===== src/rtl/fp16_pkg.sv =====
// Shared binary16 field widths, canonical encodings and the divider FSM state type.
package fp16_pkg;
  localparam int EXP_W  = 5;
  localparam int FRAC_W = 10;
  localparam int MANT_W = FRAC_W + 1;
  localparam int BIAS   = 15;
  localparam int EXP_SW = 7;
  localparam int Q_W    = 13;
  localparam int ITERS  = 13;

  localparam logic [15:0] QNAN = 16'h7E00;
  localparam logic [15:0] PINF = 16'h7C00;
  localparam logic [15:0] NINF = 16'hFC00;

  typedef enum logic [1:0] {IDLE, DIV, RND, DONE} state_t;
endpackage


===== src/rtl/fp16_classify.sv =====
// Combinational operand classifier: zero/inf/NaN detection and the implicit-1 mantissa.
module fp16_classify
  import fp16_pkg::*;
#(
  parameter int FLUSH_SUBNORM = 1
) (
  input  logic [EXP_W+FRAC_W-1:0] mag,
  output logic                    is_zero,
  output logic                    is_inf,
  output logic                    is_nan,
  output logic [MANT_W-1:0]       mant
);
  logic exp_zero, exp_ones, frac_zero;

  assign exp_zero  = (mag[EXP_W+FRAC_W-1:FRAC_W] == '0);
  assign exp_ones  = (mag[EXP_W+FRAC_W-1:FRAC_W] == '1);
  assign frac_zero = (mag[FRAC_W-1:0] == '0);

  // Subnormals collapse onto zero, so they never reach the mantissa divider.
  assign is_zero = exp_zero & (frac_zero | (FLUSH_SUBNORM != 0));
  assign is_inf  = exp_ones & frac_zero;
  assign is_nan  = exp_ones & ~frac_zero;
  assign mant    = {~exp_zero, mag[FRAC_W-1:0]};
endmodule


===== src/rtl/fp16_div.sv =====
// Multi-cycle binary16 divider: restoring mantissa division, round-to-nearest-even,
// fixed 15-cycle latency for every operand pair including special values.
module fp16_div
  import fp16_pkg::*;
#(
  parameter int FLUSH_SUBNORM = 1
) (
  input  logic        clk,
  input  logic        rst,
  input  logic [15:0] a,
  input  logic [15:0] b,
  input  logic        in_valid,
  output logic        in_ready,
  output logic [15:0] x,
  output logic        out_valid,
  input  logic        out_ready,
  output logic        dz,
  output logic        inv
);
  state_t            state_q, state_d;
  logic              rdy_q;
  logic [3:0]        cnt_q;
  logic [15:0]       a_q, b_q, x_q, x_d;
  logic              dz_q, dz_d, inv_q, inv_d;
  logic [Q_W-1:0]    rem_q, quo_q, div_trial, rem_nxt;
  logic              q_bit;

  logic              a_zero, a_inf, a_nan, b_zero, b_inf, b_nan;
  logic [MANT_W-1:0] mant_a, mant_b;

  fp16_classify #(.FLUSH_SUBNORM(FLUSH_SUBNORM)) u_cls_a (
    .mag(a_q[14:0]), .is_zero(a_zero), .is_inf(a_inf), .is_nan(a_nan), .mant(mant_a));
  fp16_classify #(.FLUSH_SUBNORM(FLUSH_SUBNORM)) u_cls_b (
    .mag(b_q[14:0]), .is_zero(b_zero), .is_inf(b_inf), .is_nan(b_nan), .mant(mant_b));

  // One restoring step: subtract the divisor when it fits, record the quotient bit.
  assign div_trial = rem_q - {{(Q_W-MANT_W){1'b0}}, mant_b};
  assign q_bit     = (rem_q >= {{(Q_W-MANT_W){1'b0}}, mant_b});
  assign rem_nxt   = q_bit ? div_trial : rem_q;

  logic                     hi, guard, sticky, round_up, sign;
  logic [MANT_W-1:0]        mant_t;
  logic [MANT_W:0]          mant_sum;
  logic signed [EXP_SW-1:0] exp_t;
  logic [15:0]              inf_s, zero_s;

  always_comb begin
    hi       = quo_q[Q_W-1];
    mant_t   = hi ? quo_q[12:2] : quo_q[11:1];
    guard    = hi ? quo_q[1] : quo_q[0];
    sticky   = (hi & quo_q[0]) | (rem_q != '0);
    round_up = guard & (sticky | mant_t[0]);
    mant_sum = {1'b0, mant_t} + {{MANT_W{1'b0}}, round_up};
    exp_t    = $signed({2'b00, a_q[14:10]}) - $signed({2'b00, b_q[14:10]})
             + $signed(EXP_SW'(hi ? BIAS : BIAS - 1))
             + $signed({{(EXP_SW-1){1'b0}}, mant_sum[MANT_W]});
    sign     = a_q[15] ^ b_q[15];
    inf_s    = sign ? NINF : PINF;
    zero_s   = {sign, 15'b0};
    dz_d     = 1'b0;
    inv_d    = 1'b0;
    if (a_nan || b_nan || (a_inf && b_inf) || (a_zero && b_zero)) begin
      x_d   = QNAN;
      inv_d = 1'b1;
    end else if (a_inf) begin
      x_d = inf_s;
    end else if (b_inf) begin
      x_d = zero_s;
    end else if (b_zero) begin
      x_d  = inf_s;
      dz_d = 1'b1;
    end else if (a_zero) begin
      x_d = zero_s;
    end else if (exp_t >= 7'sd31) begin
      x_d = inf_s;
    end else if (exp_t <= 7'sd0) begin
      x_d = zero_s;
    end else begin
      // On mantissa carry-out the low bits are already zero, matching 1.0 at exp+1.
      x_d = {sign, exp_t[EXP_W-1:0], mant_sum[FRAC_W-1:0]};
    end
  end

  always_comb begin
    state_d   = state_q;
    in_ready  = 1'b0;
    out_valid = 1'b0;
    case (state_q)
      IDLE: begin
        in_ready = rdy_q;
        if (in_valid && rdy_q) state_d = DIV;
      end
      DIV:  if (cnt_q == 4'(ITERS)) state_d = RND;
      RND:  state_d = DONE;
      DONE: begin
        out_valid = 1'b1;
        if (out_ready) state_d = IDLE;
      end
      default: state_d = IDLE;
    endcase
  end

  always_ff @(posedge clk or negedge rst) begin
    if (!rst) begin
      state_q <= IDLE;
      rdy_q   <= 1'b0;
      cnt_q   <= '0;
      a_q     <= '0;
      b_q     <= '0;
      rem_q   <= '0;
      quo_q   <= '0;
      x_q     <= '0;
      dz_q    <= 1'b0;
      inv_q   <= 1'b0;
    end else begin
      state_q <= state_d;
      rdy_q   <= 1'b1;
      case (state_q)
        IDLE: if (in_valid && rdy_q) begin
          a_q   <= a;
          b_q   <= b;
          cnt_q <= '0;
        end
        DIV: begin
          cnt_q <= cnt_q + 4'd1;
          // First DIV cycle seeds the remainder; the following 13 produce quotient bits.
          if (cnt_q == '0) begin
            rem_q <= {{(Q_W-MANT_W){1'b0}}, mant_a};
            quo_q <= '0;
          end else begin
            rem_q <= {rem_nxt[Q_W-2:0], 1'b0};
            quo_q <= {quo_q[Q_W-2:0], q_bit};
          end
        end
        RND: begin
          x_q   <= x_d;
          dz_q  <= dz_d;
          inv_q <= inv_d;
        end
        default: ;
      endcase
    end
  end

  assign x   = x_q;
  assign dz  = dz_q;
  assign inv = inv_q;
endmodule

===== config.mk =====
export PLATFORM = asap7
export DESIGN_NAME = fp16_div
export DESIGN_NICKNAME = d
export VERILOG_FILES = /design/src/rtl/fp16_pkg.sv /design/src/rtl/fp16_classify.sv /design/src/rtl/fp16_div.sv
export SDC_FILE = /design/constraint.sdc
export NUM_CORES = 1
export LEC_CHECK = 0
export CELL_PAD_IN_SITES_DETAIL_PLACEMENT = 1
export CELL_PAD_IN_SITES_GLOBAL_PLACEMENT = 1
export CORE_ASPECT_RATIO = 1.2
export CORE_MARGIN = 2
export CORE_UTILIZATION = 47
export CORNER = TC
export CTS_CLUSTER_DIAMETER = 10
export DETAILED_ROUTE_END_ITERATION = 8
export DONT_BUFFER_PORTS = 1
export MAX_ROUTING_LAYER = M5
export PLACE_DENSITY = 0.84
export SLEW_MARGIN = 20
export SYNTH_ARGS = -nofsm -noshare
export SYNTH_HDL_FRONTEND = slang
export SYNTH_SLANG_ARGS = --single-unit

===== constraint.sdc =====
# times in ps, capacitances in fF
create_clock -name clk -period 520 [get_ports clk]
set_input_delay 104 -clock clk [delete_from_list [all_inputs] [get_ports clk]]
set_output_delay 104 -clock clk [all_outputs]
set_load 2 [all_outputs]

## Yosys cells after proc, flatten, opt, wreduce, memory -nomap -nowiden

Index checks and enable logic that the tools add are counted.

- Equality and inequality tests: 9
- Bitwise gates (word level): 13
- Reduce and logical (&&, ||, !) cells: 17
- Mux-type cells: 27
- $lt $le $gt $ge: 3
- Add/sub/neg operators: 6

Operators with widths:

| kind | count |
|---|---|
| $mux 16 | 7 |
| $mux 13 | 2 |
| $logic_not 10->1 | 2 |
| $mux 15 | 1 |
| $ge 13x11->1 | 1 |
| $reduce_bool 13->1 | 1 |
| $add 11x1->12 | 1 |
| $mux 12 | 1 |
| $sub 12x11->12 | 1 |
| $mux 11 | 1 |
| $eq 5x5->1 const B | 2 |
| $logic_not 5->1 | 2 |
| $mux 1 | 9 |
| $pmux 2 s4 | 1 |
| $pmux 4 s2 | 1 |
| $add 6x5->7 | 1 |
| $add 7x2->7 | 1 |
| $ge 7x6->1 const B | 1 |
| $le 7x1->1 const B | 1 |
| $and 1x1->1 | 6 |
| $mux 2 | 3 |
| $ne 2x2->1 const B | 3 |
| $sub 5x5->6 | 1 |
| $add 4x1->4 const B | 1 |
| 14 further kinds | 24 |

- Output and inout bits: 20
- Register bits: 83
- Bits of input ports: 36
- Logic and storage cells: 85

## Depth between registers and ports, before layout

- Depth in word-level cells: 14
- Mapped depth: 14
- Gate-level depth less buffers: 14

## Cells and area by module

Synthesis repeated with hierarchy kept, for this count alone.

- Cells, all modules: 567
- Area, all modules: 75.874 um^2

Modules (own cells, without submodules):

| module | cells each | times used | area an instance (um^2) | seq. area each (um^2) |
|---|---|---|---|---|
| fp16_div | 527 | 1 | 72.550 | 31.464 |
| fp16_classify | 20 | 2 | 1.662 | 0.000 |

## Worst setup path before layout

Ideal clock, no wire load.

- Path kind: flip-flop to flip-flop
- From: register quo_q[0]
- To: register x_q[8], in the netlist x[8]
- Stages on the path, launching flop included: 15
- Arrival time: 529.9 ps
- Data required time: 494.3 ps
- Setup time: 25.7 ps
- Setup slack: -35.5 ps
- Period minus slack after synthesis: 555.5 ps
- Cell sequence: DFFASRHQNx1 AND2x2 AO21x1 OR5x1 OR5x1 OR3x1 INVx1 FAx1 AO21x1 AND4x1 OA21x2 INVx1 AND3x1 NAND2x1 OAI22x1

- Longest elaborated chain between the ends: 14
- Elaborated cells on any way between the ends: 16
- Classes of those cells: add/sub (2); order compare (2); mux (8); bitwise (4)

Ends and longest elaborated chain:

| element | RTL line | source |
|---|---|---|
| start, declared | fp16_div.sv:25 | `logic [Q_W-1:0] rem_q, quo_q, div_trial, rem_nxt;` |
| start signal, assigned | fp16_div.sv:132 | `quo_q <= {quo_q[Q_W-2:0], q_bit};` |
| $and 1x1->1 | fp16_div.sv:51 | `sticky = (hi & quo_q[0]) \| (rem_q != '0);` |
| $or 1x1->1 | fp16_div.sv:51 |  |
| $or 1x1->1 | fp16_div.sv:52 | `round_up = guard & (sticky \| mant_t[0]);` |
| $and 1x1->1 (*) | fp16_div.sv:52 |  |
| $add 11x1->12 (*) | fp16_div.sv:53 | `mant_sum = {1'b0, mant_t} + {{MANT_W{1'b0}}, round_up};` |
| $add 7x2->7 | fp16_div.sv:56 | `+ $signed({{(EXP_SW-1){1'b0}}, mant_sum[MANT_W]});` |
| $le 7x1->1 | fp16_div.sv:76 | `end else if (exp_t <= 7'sd0) begin` |
| $mux 15 | fp16_div.sv:76 |  |
| $mux 16 (*) | fp16_div.sv:74 | `end else if (exp_t >= 7'sd31) begin` |
| $mux 16 (*) | fp16_div.sv:72 | `end else if (a_zero) begin` |
| $mux 16 (*) | fp16_div.sv:69 | `end else if (b_zero) begin` |
| $mux 16 (*) | fp16_div.sv:67 | `end else if (b_inf) begin` |
| $mux 16 (*) | fp16_div.sv:65 | `end else if (a_inf) begin` |
| $mux 16 (*) | fp16_div.sv:62 | `if (a_nan \|\| b_nan \|\| (a_inf && b_inf) \|\| (a_zero && b_zero)) begin` |
| end signal, assigned | fp16_div.sv:112 | `x_q <= '0;` |
| end signal, assigned | fp16_div.sv:136 | `x_q <= x_d;` |
| end, declared | fp16_div.sv:23 | `logic [15:0] a_q, b_q, x_q, x_d;` |

Mark *: on every way between the ends. The rest lies on a longest branch, timed or not.
A chain may end at the register's enable or synchronous reset.

## Worst setup path in the final report

- From: register quo_q[12]
- To: register x_q[0], in the netlist x[0]

- Longest elaborated chain between the ends: 14
- Elaborated cells on any way between the ends: 19
- Classes of those cells: add/sub (3); order compare (2); mux (10); bitwise (4)

Ends and longest elaborated chain:

| element | RTL line |
|---|---|
| $and 1x1->1 | fp16_div.sv:51 |
| $or 1x1->1 | fp16_div.sv:51 |
| $or 1x1->1 | fp16_div.sv:52 |
| $and 1x1->1 | fp16_div.sv:52 |
| $add 11x1->12 | fp16_div.sv:53 |
| $add 7x2->7 | fp16_div.sv:56 |
| $le 7x1->1 | fp16_div.sv:76 |
| $mux 15 | fp16_div.sv:76 |
| $mux 16 (*) | fp16_div.sv:74 |
| $mux 16 (*) | fp16_div.sv:72 |
| $mux 16 (*) | fp16_div.sv:69 |
| $mux 16 (*) | fp16_div.sv:67 |
| $mux 16 (*) | fp16_div.sv:65 |
| $mux 16 (*) | fp16_div.sv:62 |

Marked as above.

==> impl_metrics.csv <==
group,metric,value,unit
critical_path,crit_family,"simple AND/OR/NAND/NOR gates",
layout,final_common_cell,"TIEHIx1",
floorplanning,pin_count,56,
route,wl,1480,um
critical_path,worstPathRequired,576,ps
floorplanning,initial_core_util,48.7,%
logic_synthesis,postSynthAreaPerCell,0.141,um^2
logic_synthesis,syn_inst,533,
grt,grt_use_m4,3.08,%
timing,finalCriticalPeriod,525,ps
clock_tree,cts_made_buffers,9,
clock_tree,clock-root-buffer,"BUFx4",
route,viasPerCell,6.87,
layout,syn2layout_area_growth,11.1,%
floorplanning,rows,50,
timing,hold_violations,0,
timing,fin_ws,-4.73,ps
logic_synthesis,synth_comb_area_leader,"compound AO/OA/AOI/OAI gates",
min_path,hp-class,"in2async",
route,via_count,5003,
critical_path,end_kind,"register",
floorplanning,die_x,15.6,um
grt,m3_usage,14.5,%
place,gp_congestion,0.620,
run,cap_violations,0,
clock_tree,clock_path_buffers,2,
clock_tree,cts_max_level,3,
route,drc,0,
clock_tree,clk_pin_slew,24,ps
critical_path,path_max_fanout,5,
route,wire_per_inst,2.03,um
timing,setup_viol,5,
layout,mostFrequentLayoutCells,"TIEHIx1 (84), DFFASRHQNx1 (83), AO21x1 (67)",
critical_path,critPathLaunchType,"register",
route,firstDrtPassIters,4,
logic_synthesis,yosysUniqueCellTypes,40,
logic_synthesis,synthArstFlopShare,100,%
critical_path,slowest_stage,"DFFASRHQNx1",
critical_path,cp_cell_sequence,"AND2x2, AO21x1, OR5x1, OR5x1, OR3x1, INVx1, FAx1, BUFx3, AO21x1, AND4x1, OA21x2, INVx2, AND3x4, NAND2x2, OAI22x1",
layout,drive_gt1_share,22.6,%
logic_synthesis,synthSimpleGateAreaFrac,19.5,%
clock_tree,clock-sinks,83,
layout,nNetsFinal,668,
route,drtAntennaViolNets,0,
logic_synthesis,synth-adder-area-share,3.04,%
layout,antenna_cells,0,
place,dp_hpwl,1130,um
timing,post-route-period-util,101,%
run_status,status,"finished with violations",
layout,fill_cells,1077,
run_status,violations,"negative setup slack",
grt,grt_pass1_vias,4908,
layout,fin_area,83.6,um^2
timing,fmax,1.91,GHz
critical_path,path_buf_inv,3,
logic_synthesis,synth_compound_area_share,24.2,%
logic_synthesis,yosysSeqAreaShare,41.8,%
clock_tree,postCtsHoldBufs,0,
grt,m2_usage,12.3,%
place,port_buffers,0,
critical_path,critPathKind,"reg2reg",
logic_synthesis,synth-main-ff-cell,"DFFASRHQNx1",
grt,grt_remaining_overflow,0,
logic_synthesis,yosys_warnings,1,
floorplanning,die_area,278,um^2
grt,top_usage_layer,"M3",
route,drt_iter0_markers,163,
critical_path,worst_ep_arrival_time,581,ps
logic_synthesis,ys_seq_elements,83,
critical_path,slowest_delay,72,ps
logic_synthesis,syn_area,75.3,um^2
floorplanning,die_h,17.9,um
logic_synthesis,synth_xor_area_share,4.48,%
layout,layout.area.seq,31.5,um^2
timing,slew_headroom,47.6,%
floorplanning,core_area,155,um^2
clock_tree,insertion_delay,64,ps
grt,gr-usage-all-layers,8.49,%
layout,multi_input_area,38.8,um^2
timing,rsz0062_at_grt,"yes",
clock_tree,cts_tree,"done",
grt,grt_max_degree,84,
place,dpl_cell_area,81.6,um^2
timing,tightest_slew,168,ps
grt,grt_pass1_wl,2400,um
timing,slew_viol_final,0,
timing,fin_skew,4.14,ps
-- layout make-up --
| type | count | area share [%] |
|---|---|---|
| Clock inverter | 1 | 0.0872 |
| Multi-Input combinational cell | 356 | 46.4 |
| Tap cell | 100 | 3.49 |
| Inverter | 66 | 3.49 |
| Clock buffer | 14 | 1.93 |
| Tie cell | 84 | 4.39 |
| Sequential cell | 83 | 37.6 |
| Timing Repair Buffer | 24 | 2.58 |
-- synth_stat cells (5+ instances only) --
library cell   n  area (um^2)
AND3x1        10        0.875
OA211x2       13         1.52
DFFASRHQNx1   83         31.5
OA21x2        17         1.74
OAI22x1       10         1.46
NAND2x1       28         2.45
AO21x1        68         5.95
NOR2x1        40         3.50
BUFx2         20         1.46
OR2x2          5        0.437
OR5x1          5        0.583
AND2x2        24         2.10
OAI21x1       20         2.33
AO31x2         6         1.40
FAx1           8         1.63
XNOR2x2       15         2.41
AND4x1        12         1.22
MAJx2          5        0.656
OR3x1         29         2.54
INVx1         65         2.84
XOR2x2         6        0.962
AOI21x1        8        0.933
-- logic make-up (layout without fill, tap and decap cells) --
group	after synthesis	in the layout
buffers and inverters	94	105
adder cells (fa/ha/maj)	13	13
XOR/XNOR	21	21
flip-flops	83	83
other	1	84
AND/OR/NAND/NOR	161	162
AO/OA/AOI/OAI	160	160
-- flip-flops by register name, indices dropped and copies added, names as in the netlist --
register	flops
rdy_q	1
x	16
state_q	2
cnt_q	4
dz	1
a_q	16
rem_q	13
b_q	16
quo_q	13
inv	1
-- path summary, 6_finish.rpt --
check,end,depth (start not counted),slack (ps),startpoint
setup / recovery,x[0],15,-5,quo_q[12]
hold / removal,cnt_q[1],0,13,rst
setup reg to reg,x[0],15,-5,quo_q[12]
hold reg to reg,x[4],1,56,x[4]
max in group asynchronous,a_q[13],0,477,rst
min in group clk,b_q[4],1,40,b[4]
-- timing repair --
| action | 4_1_cts | 5_1_grt |
|---|---|---|
| endpoints found under the hold margin | 0 | 0 |
| cloned | 1 | 0 |
| setup buffers | 1 | 1 |
| endpoints found under the setup margin | 13 | 14 |
| pin swaps | 9 | 17 |
| gates resized for setup | 2 | 0 |
-- per-stage QoR --
stage	utilization (%)	setup TNS, ps	setup slack, ps	hold slack [ps]	std cells
5_1_grt	54.1	-232	-23.5	8.94	728
6_report	54.1	-15.1	-4.73	13.4	728
2_1_floorplan	-	-161	-13.3	55.0	616
3_5_place_dp	52.8	-104	-11.9	57.2	710
4_1_cts	54.1	-8.24	-3.19	13.3	727
3_3_place_gp	52.8	-20.9	-2.58	56.9	710
-- routing by layer --
layer | up-vias | wire, um
M1 | 1901 | -
M3 | 198 | 791
M5 | 0 | 44
M2 | 2864 | 518
M6 | 0 | 0
M4 | 40 | 127
M7 | - | 0
Power is not shown: default switching activity piles up to over one toggle a cycle in this logic, so the estimate is an artifact.
